[config.mk]
export PLATFORM = asap7
export DESIGN_NAME = pool_stride_decimator
export DESIGN_NICKNAME = d
export VERILOG_FILES = /design/src/rtl/pool_stride_decimator.sv
export SDC_FILE = /design/constraint.sdc
export NUM_CORES = 1
export LEC_CHECK = 0
export BUFFER_PORTS_ARGS = -buffer_cell BUFx2_ASAP7_75t_R
export CAP_MARGIN = 20
export CORE_MARGIN = 1.5
export CORE_UTILIZATION = 53
export CORNER = BC
export CTS_CLUSTER_SIZE = 14
export DETAILED_ROUTE_END_ITERATION = 10
export GPL_TIMING_DRIVEN = 0
export PLACE_DENSITY = 0.81
export SYNTH_ARGS = -nofsm -noshare
export SYNTH_HDL_FRONTEND = slang
export SYNTH_SLANG_ARGS = --single-unit
[constraint.sdc]
# times in ps, capacitances in fF
create_clock -name clk -period 260 [get_ports clk]
set_input_delay 0 -clock clk [delete_from_list [all_inputs] [get_ports clk]]
set_output_delay 0 -clock clk [all_outputs]
set_load 3 [all_outputs]
[src/rtl/pool_stride_decimator.sv]
// pool_stride_decimator
// Takes the stride-1 stream of pooled window results, tracks the raster
// position of each accepted beat and forwards only the windows that lie fully
// inside the image and sit on the stride grid. The last kept window of each
// frame is flagged with frame_done so the next layer can close its frame.
// Window position is the bottom-right pixel of the window.

module pool_stride_decimator #(
    parameter int D_WIDTH     = 8,
    parameter int CHANNELS    = 4,
    parameter int FILTER_SIZE = 2,
    parameter int IMAGE_SIZE  = 28,
    parameter int STRIDE      = 2
) (
    input  logic                          clk,
    input  logic                          rst_n,
    input  logic                          clk_en,
    input  logic [D_WIDTH*CHANNELS-1:0]   input_data,
    input  logic                          in_valid,
    output logic [D_WIDTH*CHANNELS-1:0]   output_data,
    output logic                          valid,
    output logic                          frame_done
);

    localparam int OUT_SIZE = (IMAGE_SIZE - FILTER_SIZE) / STRIDE + 1;
    localparam int CW       = (IMAGE_SIZE > 1) ? $clog2(IMAGE_SIZE) : 1;
    localparam int PW       = (STRIDE > 1) ? $clog2(STRIDE) : 1;
    localparam int DW       = D_WIDTH * CHANNELS;

    // First full-window position and last position that still lands on the grid.
    localparam logic [CW-1:0] POS_FIRST = CW'(FILTER_SIZE - 1);
    localparam logic [CW-1:0] POS_LAST  = CW'(FILTER_SIZE - 1 + (OUT_SIZE - 1) * STRIDE);
    localparam logic [CW-1:0] POS_MAX   = CW'(IMAGE_SIZE - 1);
    localparam logic [PW-1:0] PH_MAX    = PW'(STRIDE - 1);

    if (STRIDE < 1) begin : g_bad_stride
        $error("pool_stride_decimator: STRIDE must be >= 1");
    end
    if (FILTER_SIZE < 1) begin : g_bad_filter
        $error("pool_stride_decimator: FILTER_SIZE must be >= 1");
    end
    if (IMAGE_SIZE < FILTER_SIZE) begin : g_bad_image
        $error("pool_stride_decimator: IMAGE_SIZE must be >= FILTER_SIZE");
    end

    logic [CW-1:0] col_q, col_d;
    logic [CW-1:0] row_q, row_d;
    logic [PW-1:0] col_phase_q, col_phase_d;
    logic [PW-1:0] row_phase_q, row_phase_d;
    logic [DW-1:0] data_q, data_d;
    logic          valid_q, valid_d;
    logic          done_q, done_d;

    logic accept;
    logic col_full, row_full;
    logic col_in, row_in;
    logic keep;
    logic last_pos;

    // Keep decision for the current raster position.
    always_comb begin
        accept   = clk_en & in_valid;
        col_full = (col_q >= POS_FIRST);
        row_full = (row_q >= POS_FIRST);
        col_in   = (col_q <= POS_LAST);
        row_in   = (row_q <= POS_LAST);
        keep     = col_full & row_full & col_in & row_in &
                   (col_phase_q == '0) & (row_phase_q == '0);
        last_pos = (col_q == POS_LAST) & (row_q == POS_LAST);
    end

    // Raster position and stride phase advance; phases stay at 0 until the
    // first full window so that phase 0 always marks a grid position.
    always_comb begin
        col_d       = col_q;
        row_d       = row_q;
        col_phase_d = col_phase_q;
        row_phase_d = row_phase_q;
        if (accept) begin
            if (col_q == POS_MAX) begin
                col_d       = '0;
                col_phase_d = '0;
                if (row_q == POS_MAX) begin
                    row_d       = '0;
                    row_phase_d = '0;
                end else begin
                    row_d = row_q + 1'b1;
                    if (!row_full || row_phase_q == PH_MAX) begin
                        row_phase_d = '0;
                    end else begin
                        row_phase_d = row_phase_q + 1'b1;
                    end
                end
            end else begin
                col_d = col_q + 1'b1;
                if (!col_full || col_phase_q == PH_MAX) begin
                    col_phase_d = '0;
                end else begin
                    col_phase_d = col_phase_q + 1'b1;
                end
            end
        end
    end

    // Output stage: one enabled cycle of latency, data holds between kept beats.
    always_comb begin
        valid_d = valid_q;
        done_d  = done_q;
        data_d  = data_q;
        if (clk_en) begin
            valid_d = accept & keep;
            done_d  = accept & keep & last_pos;
            if (accept & keep) begin
                data_d = input_data;
            end
        end
    end

    // State registers; every next value already holds when clk_en is low.
    always_ff @(posedge clk or negedge rst_n) begin
        if (!rst_n) begin
            col_q       <= '0;
            row_q       <= '0;
            col_phase_q <= '0;
            row_phase_q <= '0;
            data_q      <= '0;
            valid_q     <= 1'b0;
            done_q      <= 1'b0;
        end else begin
            col_q       <= col_d;
            row_q       <= row_d;
            col_phase_q <= col_phase_d;
            row_phase_q <= row_phase_d;
            data_q      <= data_d;
            valid_q     <= valid_d;
            done_q      <= done_d;
        end
    end

    assign output_data = data_q;
    assign valid       = valid_q;
    assign frame_done  = done_q;

endmodule

[asap7_excerpts/config.mk]
# From asap7/config.mk (excerpt)
# A value set with ?= is a default, which the design's own settings replace.
export DONT_USE_CELLS          = *x1p*_ASAP7* *xp*_ASAP7*
export DONT_USE_CELLS          += SDF* ICG*
export IO_PLACER_H             ?= M4
export IO_PLACER_V             ?= M5
export MIN_ROUTING_LAYER       ?= M2
export MIN_CLK_ROUTING_LAYER   ?= M4
export MAX_ROUTING_LAYER       ?= M7
[asap7_excerpts/tech.lef]
# From asap7/lef/asap7_tech_1x_201209.lef (excerpt)
LAYER M1
  TYPE ROUTING ;
  DIRECTION VERTICAL ;
  PITCH 0.036 ;
  WIDTH 0.018 ;
END M1
LAYER M2
  TYPE ROUTING ;
  DIRECTION HORIZONTAL ;
  WIDTH 0.018 ;
  PITCH 0.045 0.036 ;
END M2
LAYER M3
  TYPE ROUTING ;
  DIRECTION VERTICAL ;
  PITCH 0.036 ;
  WIDTH 0.018 ;
END M3
LAYER M4
  TYPE ROUTING ;
  DIRECTION HORIZONTAL ;
  PITCH 0.048 ;
  WIDTH 0.024 ;
END M4
LAYER M5
  TYPE ROUTING ;
  DIRECTION VERTICAL ;
  PITCH 0.048 ;
  WIDTH 0.024 ;
END M5
LAYER M6
  TYPE ROUTING ;
  DIRECTION HORIZONTAL ;
  PITCH 0.064 ;
  WIDTH 0.032 ;
END M6
LAYER M7
  TYPE ROUTING ;
  DIRECTION VERTICAL ;
  PITCH 0.064 ;
  WIDTH 0.032 ;
  TYPE ROUTING ;
  DIRECTION VERTICAL ;
END M7
# From asap7/lef/asap7sc7p5t_28_R_1x_220121a.lef (excerpt)
SITE asap7sc7p5t
  CLASS CORE ;
  SIZE 0.054 BY 0.270 ;
END asap7sc7p5t
[asap7_excerpts/setRC.tcl]
# From asap7/setRC.tcl (excerpt)
# kohm/um and fF/um, for estimates until the routed wires are extracted.
set_layer_rc -layer M2 -resistance 4.62311E-02 -capacitance 1.84542E-01
set_layer_rc -layer M3 -resistance 3.63251E-02 -capacitance 1.53955E-01
set_layer_rc -layer M4 -resistance 2.03083E-02 -capacitance 1.89434E-01
set_layer_rc -layer M5 -resistance 1.93005E-02 -capacitance 1.71593E-01
set_layer_rc -layer M6 -resistance 1.18619E-02 -capacitance 1.76146E-01
set_layer_rc -layer M7 -resistance 1.25311E-02 -capacitance 1.47030E-01
set_wire_rc -signal -resistance 3.23151E-02 -capacitance 1.73323E-01
set_wire_rc -clock -resistance 5.13971E-02 -capacitance 1.44549E-01
[asap7_excerpts/cells.lib]
/* Excerpt of the cell library that the flow read, with its values unchanged. Cells: for some kinds
   of gate, the type with the most total area after synthesis of run 1. Some cells of the worst
   setup path after synthesis of run 1 are included. Some of that path's arcs have their delay
   table, in full. Of an arc's conditions, only those that set its delay on the path are kept. All
   files have the units and conditions of the first. Everything else is left out. */
/* asap7/lib/NLDM/asap7sc7p5t_INVBUF_RVT_FF_nldm_220122.lib.gz */
library (asap7sc7p5t_INVBUF_RVT_FF_nldm_211120) {
  delay_model : table_lookup;
  capacitive_load_unit (1,ff);
  leakage_power_unit : "1pW";
  time_unit : "1ps";
  voltage_unit : "1V";
  input_threshold_pct_fall : 50;
  input_threshold_pct_rise : 50;
  nom_temperature : 0;
  nom_voltage : 0.77;
  output_threshold_pct_fall : 50;
  output_threshold_pct_rise : 50;
  slew_lower_threshold_pct_fall : 10;
  slew_lower_threshold_pct_rise : 10;
  slew_upper_threshold_pct_fall : 90;
  slew_upper_threshold_pct_rise : 90;
  operating_conditions (PVT_0P77V_0C) {
    process : 1;
    temperature : 0;
    voltage : 0.77;
  }
  cell (BUFx12f_ASAP7_75t_R) {
    area : 0.26244;
    leakage_power () {
      value : 521.86;
    }
    pin (Y) {
      direction : output;
      function : "A";
    }
    pin (A) {
      direction : input;
      capacitance : 2.60175;
    }
  }
  cell (INVx1_ASAP7_75t_R) {
    area : 0.04374;
    leakage_power () {
      value : 32.6162;
    }
    pin (Y) {
      direction : output;
      function : "!A";
    }
    pin (A) {
      direction : input;
      capacitance : 0.683716;
    }
  }
}
/* asap7/lib/NLDM/asap7sc7p5t_OA_RVT_FF_nldm_211120.lib.gz */
library (asap7sc7p5t_OA_RVT_FF_nldm_211120) {
  lu_table_template (delay_template_7x7_x1) {
    variable_1 : input_net_transition;
    variable_2 : total_output_net_capacitance;
  }
  cell (OAI21x1_ASAP7_75t_R) {
    area : 0.11664;
    leakage_power () {
      value : 91.5746;
    }
    pin (Y) {
      direction : output;
      function : "(!A1 * !A2) + (!B)";
    }
    pin (A1) {
      direction : input;
      capacitance : 1.23921;
    }
    pin (A2) {
      direction : input;
      capacitance : 1.07892;
    }
    pin (B) {
      direction : input;
      capacitance : 1.37889;
    }
  }
  cell (OAI22x1_ASAP7_75t_R) {
    area : 0.1458;
    pin (Y) {
      direction : output;
      function : "(!A1 * !A2) + (!B1 * !B2)";
      timing () {
        related_pin : "B1";
        timing_sense : negative_unate;
        timing_type : combinational;
        when : "(A1 * A2 * !B2)";
        cell_rise (delay_template_7x7_x1) {
          index_1 ("5, 10, 20, 40, 80, 160, 320");
          index_2 ("0.72, 1.44, 2.88, 5.76, 11.52, 23.04, 46.08");
          values ( \
            "9.0792, 10.9483, 14.6566, 22.0105, 36.6441, 65.8861, 124.342", \
            "10.254, 12.1332, 15.8606, 23.193, 37.9026, 67.1224, 125.562", \
            "12.2839, 14.3653, 18.1812, 25.6283, 40.3101, 69.5932, 128.066", \
            "15.2941, 17.7938, 22.257, 30.334, 44.9173, 74.4118, 132.763", \
            "19.7736, 22.8673, 28.218, 37.8692, 54.45, 84.0904, 142.478", \
            "26.6238, 30.4431, 37.1808, 49.0682, 68.8373, 102.357, 162.346", \
            "37.1931, 42.0847, 50.809, 65.5356, 90.0604, 130.354, 199.011" \
          );
        }
      }
    }
    pin (A1) {
      direction : input;
      capacitance : 1.19764;
    }
    pin (A2) {
      direction : input;
      capacitance : 1.33519;
    }
    pin (B1) {
      direction : input;
      capacitance : 1.10439;
    }
    pin (B2) {
      direction : input;
      capacitance : 1.24926;
    }
  }
}
/* asap7/lib/NLDM/asap7sc7p5t_SIMPLE_RVT_FF_nldm_211120.lib.gz */
library (asap7sc7p5t_SIMPLE_RVT_FF_nldm_250407) {
  lu_table_template (delay_template_7x7) {
    variable_1 : input_net_transition;
    variable_2 : total_output_net_capacitance;
  }
  cell (NOR2x1_ASAP7_75t_R) {
    area : 0.08748;
    cell_leakage_power : 45.8729;
    leakage_power () {
      value : 45.8729;
    }
    pin (Y) {
      direction : output;
      function : "(!A * !B)";
    }
    pin (A) {
      direction : input;
      capacitance : 1.08944;
    }
    pin (B) {
      direction : input;
      capacitance : 1.10419;
    }
  }
  cell (OR5x1_ASAP7_75t_R) {
    area : 0.11664;
    pin (Y) {
      direction : output;
      function : "(A) + (B) + (C) + (D) + (E)";
      timing () {
        related_pin : "D";
        timing_sense : positive_unate;
        timing_type : combinational;
        cell_fall (delay_template_7x7) {
          index_1 ("5, 10, 20, 40, 80, 160, 320");
          index_2 ("0.72, 1.44, 2.88, 5.76, 11.52, 23.04, 46.08");
          values ( \
            "31.0154, 34.1902, 39.3472, 47.8413, 62.5728, 89.858, 143.277", \
            "31.9488, 35.1254, 40.2692, 48.7728, 63.4906, 90.7866, 144.206", \
            "33.6021, 36.7786, 41.9195, 50.4247, 65.15, 92.4509, 145.871", \
            "36.3921, 39.5975, 44.7668, 53.2798, 68.0244, 95.3381, 148.739", \
            "40.2084, 43.5131, 48.8743, 57.6098, 72.5667, 99.9795, 153.383", \
            "46.3699, 49.8347, 55.3851, 64.3203, 79.5006, 107.21, 160.851", \
            "57.3596, 61.1592, 67.1435, 76.5934, 92.1576, 120.086, 173.673" \
          );
        }
      }
    }
    pin (A) {
      direction : input;
      capacitance : 0.56734;
    }
    pin (B) {
      direction : input;
      capacitance : 0.522478;
    }
    pin (C) {
      direction : input;
      capacitance : 0.520474;
    }
    pin (D) {
      direction : input;
      capacitance : 0.52088;
    }
    pin (E) {
      direction : input;
      capacitance : 0.561649;
    }
  }
}
/* asap7/lib/NLDM/asap7sc7p5t_SEQ_RVT_FF_nldm_220123.lib */
library (asap7sc7p5t_SEQ_RVT_FF_nldm_220123) {
  cell (DFFASRHQNx1_ASAP7_75t_R) {
    area : 0.37908;
    leakage_power () {
      value : 190.671;
    }
    pin (QN) {
      direction : output;
      function : "IQN";
    }
    pin (CLK) {
      direction : input;
      capacitance : 0.503152;
    }
    pin (D) {
      direction : input;
      capacitance : 0.623429;
    }
    pin (RESETN) {
      direction : input;
      capacitance : 0.802909;
    }
    pin (SETN) {
      direction : input;
      capacitance : 1.16446;
    }
    ff (IQN,IQNN) {
      clear : "!SETN";
      clocked_on : "CLK";
      next_state : "!D";
      preset : "!RESETN";
    }
  }
}
The excerpt's cells in the synthesized netlist of run 1
cells by type
  cell type         count  total area (um^2)
  DFFASRHQNx1       46     17.438
  OAI21x1           36     4.199
  INVx1             40     1.750
  BUFx12f           3      0.787
  NOR2x1            7      0.612
  OR5x1             3      0.350
  OAI22x1           1      0.146
  other types (18)  81     8.179
  total             217    33.461

Slew, load and delay along the worst setup path after synthesis of run 1
OpenSTA, ideal clock, no wires.

start of the path
  path kind = register to register
  clock arrival at the launching flip-flop = 0.0 ps

arcs
  cell type    pins       transitions   slew at the input (ps)  fanout  output load (fF)  arc delay (ps)  output arrival (ps)
  DFFASRHQNx1  CLK to QN  rise to fall  0.0                     1       1.33              38.3            38.3
  BUFx6f       A to Y     fall to fall  18.3                    8       6.82              18.1            56.4
  AND5x1       E to Y     fall to fall  9.5                     2       1.13              19.7            76.0
  OR5x1        D to Y     fall to fall  8.9                     1       0.69              31.6            107.7
  BUFx3        A to Y     fall to fall  11.2                    6       4.46              17.3            124.9
  OR2x2        B to Y     fall to fall  10.7                    1       1.33              17.8            142.7
  BUFx6f       A to Y     fall to fall  7.9                     7       10.38             16.5            159.1
  BUFx12f      A to Y     fall to fall  12.2                    10      7.67              15.1            174.2
  OAI22x1      B1 to Y    fall to rise  7.5                     1       0.62              9.4             183.7

at the end point
  data arrival time = 183.7 ps
  data required time = 244.7 ps
  path slack = 61.0 ps

==> results of run 1 <==
cell usage in the layout, fill, tap and decap left out, drive strengths merged, types with 3 or more instances in the layout:
cell type / count
NOR2: 7
NAND2: 3
AND2: 3
OAI21: 36
OR4: 4
TIEHI: 46
OA21: 37
OR5: 3
DFFASRHQN: 46
AO21: 5
OR3: 4
INV: 40
BUF: 199
power groups by stage:
stage          Combinational [mW]  Clock, mW  Sequential, mW
5_1_grt                     0.867      0.166           0.570
3_3_place_gp                0.692          0           0.568
3_5_place_dp                0.700          0           0.571
6_report                    0.834      0.158           0.561
2_1_floorplan               0.546          0           0.559
4_1_cts                     0.827      0.158           0.562
kinds of logic after synthesis:
group	share of synthesized area (%)
other cells	0.131
compound gates	26.7
buf+inv	11.2
flops	52.1
xor+xnor	0.959
simple gates	8.93
worst min-delay path by stage:
stage / depth (start not counted) / start / to
floorplan: 0 / rst_n / col_phase_q
global route: 5 / clk_en / valid
CTS: 1 / rst_n / output_data[5]
detailed placement: 2 / clk_en / frame_done
finish: 5 / clk_en / valid
global placement: 2 / clk_en / frame_done
registers in the layout, summed over array words and instances (netlist names):
name	flops
col_phase_q	1
row_phase_q	1
col_q	5
frame_done	1
row_q	5
output_data	32
valid	1
repair_timing:
item                                   4_1_cts  5_1_grt
endpoints found under the hold margin       83       44
hold buffers                               102        4
setup buffers                                0        0
resized for setup                            0        0
routing by layer:
layer | GRT usage (%) | vias to the layer above | share of wire [%]
M1 | - | 1118 | -
M2 | 16.6 | 1531 | 34
M3 | 17.9 | 155 | 54
M4 | 1.78 | 51 | 6.8
M5 | 2.56 | 0 | 4.7
M6 | 0 | 0 | 0
M7 | 0 | - | 0
layout make-up:
type | instances | area (sq um)
flip-flops and latches | 46 | 17.4
inverters | 40 | 1.75
clock buffers | 8 | 0.846
plain buffers | 16 | 1.98
fillers | 240 | 8.94
multi-input cells | 114 | 12.2
repair buffers | 175 | 12.8
well taps | 56 | 1.63
tie cells | 46 | 2.01
synthesized netlist by cell type:
cell type and n:
AO21x1 5, NAND2x1 3, BUFx6f 3, TIEHIx1 1
BUFx3 2, BUFx2 8, XOR2x2 1, XNOR2x2 1
AND4x1 1, AND2x2 3, OR4x1 4, DFFASRHQNx1 46
INVx1 40, OA21x2 37, AOI22x1 1, OR3x1 4
OAI21x1 36, OR5x1 3, AND5x1 2, OAI22x1 1
OR2x2 1, NOR3x1 2, OA211x2 2, NOR2x1 7
BUFx12f 3
per-stage QoR:
step	utilization [%]	instance area, sq um	std cells	power (mW)
after global routing	85.0	50.7	501	1.60
after CTS	84.5	50.4	497	1.55
after global placement	70.6	42.1	387	1.26
after detailed placement	70.6	42.1	387	1.27
after floorplan	-	35.4	262	1.10
final	85.0	50.7	501	1.55
critical path: stages, from the launching register on:
cell and delay, ps:
DFFASRHQNx1 46, BUFx6f 18, AND5x1 21, OR5x1 33
BUFx3 18, OR2x2 18, BUFx6f 17, BUFx12f 15
OAI22x1 11, BUFx2 15
==> summary.md, run 1 <==
| Metric | Value |
|---|---|
| Number of core rows | `28` |
| Clock sinks | `46` |
| Worst-Skew Late Latency | `40 ps` |
| Average vias per placed instance | `5.70` |
| Setup TNS | `0 ps` |
| Worst slack after detailed placement | `52.7 ps` |
| Leak pwr | `25.9 nW` |
| Power spent charging and discharging nets | `0.597 mW` |
| Path type of the worst min-delay path | `in -> reg` |
| CTS buffer count | `5` |
| Initial standard-cell utilization of the core | `56.1%` |
| M3 routed wirelength | `427 um` |
| Die extent in x | `10.9 um` |
| Detailed-routing wirelength on M2 | `266 um` |
| Clock tree skew after final layout | `3.82 ps` |
| Overall global routing resource usage | `8.06%` |
| Detailed placement HPWL | `517 um` |
| DR DRC count | `0` |
| Highest Clock Rate | `4.36 GHz` |
| Total number of yosys warnings | `1` |
| Detailed-route via count | `2855` |
| Clock root cell | `BUFx2` |
| WL final | `784 um` |
| Pin count of the biggest net entering global routing | `47` |
| Vias in the first global route | `2777` |
| Kind of capture point of the worst setup path | `register` |
| Cells taking the most area after synthesis | `DFFASRHQNx1, OAI21x1, OA21x2, INVx1, BUFx12f` |
| Number of max-cap violations | `0` |
| RSZ-0062 raised after global routing | `no` |
| Timing endpoint of the critical path | `frame_done` |
| Required time of the critical path | `288 ps` |
| Total power density per cell area | `30700 nW/um^2` |
| Reg2Reg Launch Point | `col_q[3]` |
| Fraction of post-synthesis cell area in the top cell type by area | `52.1%` |
| Clock tree from TritonCTS | `done` |
| Critical path class | `reg -> reg` |
| Endpoints failing setup | `0` |
| R2R setup slack | `31 ps` |
| Post-route fraction of the period consumed by the critical path | `88.2%` |
| Ports | `70` |
| Endpoint of the worst-slack reg-to-reg timing path | `frame_done` |
| Relative contribution of combinational cells to total power | `53.7%` |
| Post-synthesis cell area | `33.5 sq um` |
| Cell depth of the worst flop-to-flop path | `9` |
| Floorplan die height | `10.9 um` |
| Flops & latches, synth | `46` |
| Global-route wire length before repair | `1290 um` |
| Port Buffer Count | `69` |
| Antenna Diode Count | `0` |
| Share of total power in the clock network | `10.2%` |
| Cells after synthesis | `217` |
| Worst slack on hold paths | `1.83 ps` |
| Kind of launch point of the worst setup path | `register` |
| Min Tclk post-route | `229 ps` |
| Ratio of cells with drive above 1 in the final layout | `54.8%` |
| Portion of the post-synthesis area used by sequential elements | `52.1%` |
| Fraction of power spent switching nets | `38.5%` |
| M4 wirelength from detailed routing | `53 um` |
| Post-synth top area cell | `DFFASRHQNx1` |
| Post-layout nets | `480` |
| Core area | `59.6 sq um` |
| Avg Cell Area, Syn | `0.154 sq um` |
| Timing startpoint of the critical path | `col_q[3]` |
| Area of the die | `120 sq um` |
| Maximum clock insertion buffer count | `2` |
| Clock-pin slew reported for the worst setup and hold paths after clock tree synthesis | `29 ps` |
| Internal Pwr Total | `0.956 mW` |
| Hold violation total from the final report | `0` |
| Number of different library cells in the post-synthesis netlist | `25` |
| Status | `finished, final reports clean` |
| GPL Wtd Cong | `0.517` |
| Highest fanout seen on the critical path | `10` |
| Routed wirelength normalized by instance count | `1.56 um` |
| Residual overflow from global routing | `0` |
| Peak supply drop | `7.10 mV` |
| Worst slew margin | `63.4%` |
| Data arrival time at the worst-slack endpoint | `257 ps` |
| Number of pins with negative max-slew slack in the final report | `0` |
| Area grow syn2layout | `51.4%` |
| Sequential share of power | `36.1%` |
| Maximum level of the CTS H-tree | `2` |
| Starting DRC count in detailed routing | `73` |
| Worst Setup Slack, final | `30.7 ps` |
| Number of iterations in the first detailed-routing pass | `4` |
| Slew @ Worst Pin | `117 ps` |
| Count of nets left with antenna violations after detail routing | `0` |
(Power assumes the default switching activity.)
==> inputs of run 2 (changes only) <==
--- a/config.mk
+++ b/config.mk
@@ -13,7 +13,7 @@
 export CTS_CLUSTER_SIZE = 14
 export DETAILED_ROUTE_END_ITERATION = 10
 export GPL_TIMING_DRIVEN = 0
-export PLACE_DENSITY = 0.81
+export PLACE_DENSITY_LB_ADDON = 0.25
 export SYNTH_ARGS = -nofsm -noshare
 export SYNTH_HDL_FRONTEND = slang
 export SYNTH_SLANG_ARGS = --single-unit
==> run 2 against run 1 <==
Via count fell by 0.25%. Clock-buffer cell count fell by 1. Sequential share of layout area rose by 0.060 points. Register-to-register slack about the same. Critical path depth is the same. Critical path type unchanged.
==> summary.md, run 2 (same netlist as run 1, synthesis figures left out) <==
| Metric | Value |
|---|---|
| Status | `finished, final reports clean` |
| Global-route wire length before repair | `1350 um (+4.6%)` |
| Peak supply drop | `8.45 mV (+19%)` |
| Area of the die | `120 sq um (unchanged)` |
| Routed wirelength normalized by instance count | `1.69 um (+7.8%)` |
| Cells on Worst Hold Path | `5 (unchanged)` |
| Port Buffer Count | `69 (unchanged)` |
| Dominant cell type by count on the critical path | `BUFx2` |
| Highest Clock Rate | `4.36 GHz (about the same)` |
| Maximum clock insertion buffer count | `2 (unchanged)` |
| Worst slack on hold paths | `2.69 ps (+0.854 ps)` |
| Clock tree skew after final layout | `4.63 ps (+0.807 ps)` |
| Buffers plus inverters on the worst setup path | `5 (unchanged)` |
| Final Cell Area | `50.6 sq um (-0.17%)` |
| Largest delay contributor family on the critical path | `buffers and inverters` |
| Number of max-cap violations | `0 (unchanged)` |
| Slowest CP cell | `DFFASRHQNx1` |
| Detailed-route via count | `2848 (-0.25%)` |
| Clock-pin slew reported for the worst setup and hold paths after clock tree synthesis | `31 ps (+2 ps)` |
| Number of pins with negative max-slew slack in the final report | `0 (unchanged)` |
| Initial standard-cell utilization of the core | `56.1% (unchanged)` |
| Ratio of cells with drive above 1 in the final layout | `54.6% (-0.20 points)` |
| Core area | `59.6 sq um (unchanged)` |
| R2R setup slack | `31 ps (about the same)` |
| Data arrival time at the worst-slack endpoint | `257 ps (about the same)` |
| Cell depth of the worst flop-to-flop path | `9 (unchanged)` |
| Kind of launch point of the worst setup path | `register` |
| Worst slew margin | `54.5% (-8.9 points)` |
| Reg2Reg Launch Point | `row_q[3]` |
| Worst hold endpoint | `col_phase_q` |
| Overall global routing resource usage | `8.51% (+0.46 points)` |
| CTS buffer count | `5 (unchanged)` |
| Area grow syn2layout | `51.2%` |
| RSZ-0062 raised after global routing | `no` |
| Post-route fraction of the period consumed by the critical path | `88.2% (about the same)` |
| Endpoint of the worst-slack reg-to-reg timing path | `frame_done` |
| Residual overflow from global routing | `0 (unchanged)` |
| Average vias per placed instance | `5.71 (+0.15%)` |
| Kind of capture point of the worst setup path | `register` |
| Clock sinks | `46 (unchanged)` |
| Highest fanout seen on the critical path | `10 (unchanged)` |
| Post-placement cell area | `42.1 sq um (unchanged)` |
| Pin count of the biggest net entering global routing | `47 (unchanged)` |
| Clock tree from TritonCTS | `done` |
| Post-CTS resize count | `0 (unchanged)` |
| Slew @ Worst Pin | `146 ps (+28.6 ps)` |
| Required time of the critical path | `288 ps (about the same)` |
| Total power density per cell area | `31000 nW/um^2 (+0.97%)` |
| Maximum level of the CTS H-tree | `2 (unchanged)` |
| Number of iterations in the first detailed-routing pass | `4 (unchanged)` |
| Endpoints failing setup | `0 (unchanged)` |
| Worst-Skew Late Latency | `41 ps (about the same)` |
| Detailed placement HPWL | `512 um (-0.93%)` |
| Ports | `70 (unchanged)` |
| Clock root cell | `BUFx2` |
| WL final | `842 um (+7.4%)` |
| Hold violation total from the final report | `0 (unchanged)` |
| Number of flip-flops under the largest register name | `32 (unchanged)` |
| Count of nets left with antenna violations after detail routing | `0 (unchanged)` |
| GPL Wtd Cong | `0.517 (about the same)` |
| Commonest cells after routing, fill and taps aside | `BUFx2, DFFASRHQNx1, TIEHIx1` |
| Antenna Diode Count | `0 (unchanged)` |
| Min Tclk post-route | `229 ps (-0.0669 ps)` |
| Leak pwr | `25.8 nW (about the same)` |
| Start point of the worst min-delay path | `in_valid` |
| Critical path class | `reg -> reg` |
| Highest cell delay on the worst timing path | `44 ps (-3 ps)` |
| Most frequent standard cell in the layout excluding fill and tap cells | `BUFx2` |
| Starting DRC count in detailed routing | `61 (-16%)` |
| Number of core rows | `28 (unchanged)` |
| Setup TNS | `0 ps (unchanged)` |
| Floorplan die height | `10.9 um (unchanged)` |
| Die extent in x | `10.9 um (unchanged)` |
| Path type of the worst min-delay path | `in -> reg` |
| Critical path cell sequence | `BUFx2, NOR3x1, OR5x1, BUFx3, OR2x2, BUFx6f, BUFx12f, OAI22x1, BUFx2` |
| Post-layout nets | `479 (-0.21%)` |
| Vias in the first global route | `2838 (+2.2%)` |
| DR DRC count | `0 (unchanged)` |
[run 2: cell types whose count changed in the layout (fill, tap and decap cells not counted)]
| cell | before | now |
|---|---|---|
| BUFx8 | 1 | 0 |
| BUFx12 | 1 | 2 |
| BUFx2 | 189 | 187 |
[run 2: timing repair]
| item | 4_1_cts | 5_1_grt |
|---|---|---|
| hold buffers | 102 | 3 |
| setup buffers | 0 | 0 |
| endpoints found under the setup margin | 0 | 0 |
| endpoints found under the hold margin | 83 | 46 |
[run 2: how the worst max path moves through the flow]
stage | start | endpoint | slack [ps] | depth (start not counted)
3_5_place_dp | col_q[3] | frame_done | 53 | 8
3_3_place_gp | col_q[3] | frame_done | 53 | 8
6_report | row_q[3] | frame_done | 31 | 9
2_1_floorplan | col_q[3] | frame_done | 61 | 8
5_1_grt | row_q[3] | frame_done | 24 | 9
4_1_cts | row_q[3] | frame_done | 36 | 9
[run 2: report_power, final]
part | internal, mW | total (mW) | switching, mW
clock | 0.0783 | 0.164 | 0.0852
combinational | 0.431 | 0.837 | 0.406
sequential | 0.450 | 0.565 | 0.115
[run 2: routing by layer]
metal,wire length (um),track usage [%],up-vias
M1,-,-,1115
M2,266,16.9,1509
M3,456,18.7,181
M4,72,2.15,43
M5,47,3.41,0
M6,0,0,0
M7,0,0,-
[run 2: worst min-delay path, stage by stage]
cell     delay [ps]
BUFx2            10
BUFx2            13
NAND2x1          13
OR4x1            15
OAI21x1           5
[run 2: final cells by class]
type / count / area [sq um]
clock buffers: 7 / 0.831
inverters: 40 / 1.75
well taps: 56 / 1.63
fillers: 238 / 9.03
tie cells: 46 / 2.01
flip-flops and latches: 46 / 17.4
repair buffers: 174 / 12.7
multi-input cells: 114 / 12.2
plain buffers: 16 / 1.98
[run 2: metrics by stage]
stage	util [%]	power [mW]	setup WS (ps)	cells
final	84.9	1.57	30.7	499
after global routing	84.9	1.61	23.6	499
after CTS	84.5	1.55	36.3	496
after detailed placement	70.6	1.27	52.7	387
after global placement	70.6	1.26	53.4	387
after floorplan	-	1.10	61.0	262
==> inputs of run 3 (changes only) <==
--- a/config.mk
+++ b/config.mk
@@ -8,7 +8,7 @@
 export BUFFER_PORTS_ARGS = -buffer_cell BUFx2_ASAP7_75t_R
 export CAP_MARGIN = 20
 export CORE_MARGIN = 1.5
-export CORE_UTILIZATION = 53
+export CORE_UTILIZATION = 58
 export CORNER = BC
 export CTS_CLUSTER_SIZE = 14
 export DETAILED_ROUTE_END_ITERATION = 10
==> constraint.sdc (replaced) <==
# times in ps, capacitances in fF
create_clock -name clk -period 285 [get_ports clk]
set_input_delay 28.5 -clock clk [delete_from_list [all_inputs] [get_ports clk]]
set_output_delay 28.5 -clock clk [all_outputs]
set_load 3 [all_outputs]
==> run 3 against run 2 <==
Flip-flop and latch count stayed put. Clock power is 35% lower. Global-route usage is 0.78 points lower. Sequential power is 9.0% lower. Wire length is 17% lower. Cell count is 15% lower. Via count is 9.5% lower. Die area is 6.3% lower. Worst hold slack better by 2.1 ps. Register-to-register slack better by 41 ps.
==> summary.md, run 3 (same netlist as run 1, synthesis figures left out) <==
| Metric | Value |
|---|---|
| Internal Pwr Total | `0.755 mW (-21%)` |
| Endpoints failing setup | `0 (unchanged)` |
| Peak supply drop | `5.41 mV (-36%)` |
| Highest cell delay on the worst timing path | `46 ps (+2 ps)` |
| Post-layout nets | `407 (-15%)` |
| Overall global routing resource usage | `7.73% (-0.78 points)` |
| Highest Clock Rate | `4.69 GHz (+7.6%)` |
| Setup TNS | `0 ps (unchanged)` |
| Min Tclk post-route | `213 ps (-16.1 ps)` |
| Buffers plus inverters on the worst setup path | `4 (-1)` |
| Ratio of cells with drive above 1 in the final layout | `45.8% (-8.8 points)` |
| Share of total power in the clock network | `8.4% (-2.0 points)` |
| Slowest CP cell | `DFFASRHQNx1` |
| Die extent in x | `10.6 um (-3.2%)` |
| Core area | `55.1 sq um (-7.5%)` |
| Area of the die | `112 sq um (-6.3%)` |
| Dominant cell type by count on the critical path | `BUFx6f` |
| Initial standard-cell utilization of the core | `60.7% (+4.6 points)` |
| Global-route wire length before repair | `1130 um (-16%)` |
| Number of core rows | `27 (-3.6%)` |
| Worst-Skew Late Latency | `40 ps (about the same)` |
| GPL Wtd Cong | `0.539 (+4.3%)` |
| Critical path class | `reg -> reg` |
| Vias in the first global route | `2395 (-16%)` |
| Ports | `70 (unchanged)` |
| Number of fillers in the final layout | `258 (+8.4%)` |
| R2R setup slack | `72 ps (+41 ps)` |
| DR DRC count | `0 (unchanged)` |
| Detailed placement HPWL | `510 um (-0.25%)` |
| Kind of launch point of the worst setup path | `register` |
| Average vias per placed instance | `6.06 (+6.2%)` |
| Clock sinks | `46 (unchanged)` |
| Slew @ Worst Pin | `159 ps (+13.3 ps)` |
| Residual overflow from global routing | `0 (unchanged)` |
| Maximum clock insertion buffer count | `2 (unchanged)` |
| Fraction of power spent switching nets | `40.4% (+1.7 points)` |
| Data arrival time at the worst-slack endpoint | `242 ps (-15 ps)` |
| Critical path cell sequence | `BUFx6f, AND5x1, OR5x1, BUFx3, OR2x2, BUFx6f, BUFx12f, OAI22x1` |
| Most frequent standard cell in the layout excluding fill and tap cells | `BUFx2` |
| Routed wirelength normalized by instance count | `1.65 um (-2.2%)` |
| RSZ-0062 raised after global routing | `no` |
| Finished Core Util | `81.6% (-3.3 points)` |
| Antenna Diode Count | `0 (unchanged)` |
| Maximum level of the CTS H-tree | `2 (unchanged)` |
| Pin count of the biggest net entering global routing | `47 (unchanged)` |
| Post-CTS resize count | `0 (unchanged)` |
| Largest delay contributor family on the critical path | `simple AND/OR/NAND/NOR gates` |
| Starting DRC count in detailed routing | `79 (+30%)` |
| CTS buffer count | `5 (unchanged)` |
| Required time of the critical path | `313 ps (+26 ps)` |
| Worst slew margin | `50.3% (-4.2 points)` |
| Hold violation total from the final report | `0 (unchanged)` |
| Floorplan die height | `10.6 um (-3.2%)` |
| Relative contribution of combinational cells to total power | `51.0% (-2.5 points)` |
| Clock-pin slew reported for the worst setup and hold paths after clock tree synthesis | `29 ps (-2 ps)` |
| Number of max-cap violations | `0 (unchanged)` |
| Status | `finished, final reports clean` |
| Leak pwr | `21.9 nW (-15%)` |
| Count of nets left with antenna violations after detail routing | `0 (unchanged)` |
| Cell Count Post-Placement | `385 (-0.52%)` |
| Number of iterations in the first detailed-routing pass | `2 (-2)` |
| Kind of capture point of the worst setup path | `register` |
| WL final | `701 um (-17%)` |
| Sequential share of power | `40.6% (+4.5 points)` |
| Number of pins with negative max-slew slack in the final report | `0 (unchanged)` |
| Clock tree skew after final layout | `3.25 ps (-1.38 ps)` |
| Detailed-route via count | `2577 (-9.5%)` |
| Area grow syn2layout | `34.3%` |
| Total power density per cell area | `28200 nW/um^2 (-8.9%)` |
| Post-route fraction of the period consumed by the critical path | `74.8% (-13 points)` |
| Count of non-filler cells in the finished layout | `425 (-15%)` |
| Number of flip-flops under the largest register name | `32 (unchanged)` |
| Clock root cell | `BUFx2` |
| Power spent charging and discharging nets | `0.512 mW (-15%)` |
| Highest fanout seen on the critical path | `10 (unchanged)` |
| Clock tree from TritonCTS | `done` |
| Port Buffer Count | `69 (unchanged)` |
| Commonest cells after routing, fill and taps aside | `BUFx2, DFFASRHQNx1, TIEHIx1` |
| Path type of the worst min-delay path | `in -> reg` |
run 3: changes by cell type in the layout (fill, tap and decap cells not counted):
cell,change
BUFx2,-70
BUFx12,-2
run 3: routing by layer:
layer,global-route usage (%),vias to the layer above,routed length (um)
M6,0,0,0
M2,16.3,1385,244
M7,0,-,0
M1,-,971,-
M4,2.70,39,65
M5,2.72,0,36
M3,16.0,182,355
run 3: timing repair:
item	CTS	global route
hold buffers	29	4
endpoints found under the hold margin	30	4
setup buffers	0	0
run 3: per-stage QoR:
step / hold slack, ps / worst slack [ps] / total power [mW] / area (sq um)
after floorplan: 11.6 / 86.0 / 1.01 / 35.4
after global placement: 37.7 / 78.7 / 1.15 / 42.0
after detailed placement: 38.1 / 78.2 / 1.16 / 42.0
after CTS: 0.0258 / 74.0 / 1.27 / 44.7
after global routing: 4.26 / 65.4 / 1.31 / 45.0
final: 4.78 / 71.9 / 1.27 / 45.0
run 3: tightest hold or removal path, delay by kind of cell:
kind	cells	cell delay (ps)
AO/OA/AOI/OAI	1	7
buffers and inverters	2	26
run 3: power groups by stage:
stage | clock network (mW) | registers, mW | logic (mW)
after global routing | 0.113 | 0.522 | 0.677
after global placement | 0 | 0.518 | 0.628
final | 0.106 | 0.514 | 0.647
after CTS | 0.107 | 0.514 | 0.647
after floorplan | 0 | 0.510 | 0.498
after detailed placement | 0 | 0.523 | 0.637
run 3: final timing paths:
check,startpoint,end,cells after the start
setup / recovery,col_q[3],frame_done,8
hold / removal,clk_en,frame_done,3
setup reg to reg,col_q[3],frame_done,8
hold reg to reg,col_phase_q,col_phase_q,1
max in group asynchronous,rst_n,row_q[0],1
min in group asynchronous,rst_n,output_data[20],1
run 3: final cells by class:
class                      instances  area (sq um)  share of cell area [%]
buffer                            16          1.98                    4.41
clock buffer                       7         0.510                    1.14
inverter                          40          1.75                    3.89
multi-input combinational        114          12.2                    27.2
sequential                        46          17.4                    38.8
tap                               54          1.57                    3.50
tie                               46          2.01                    4.48
timing repair buffer             102          7.44                    16.5
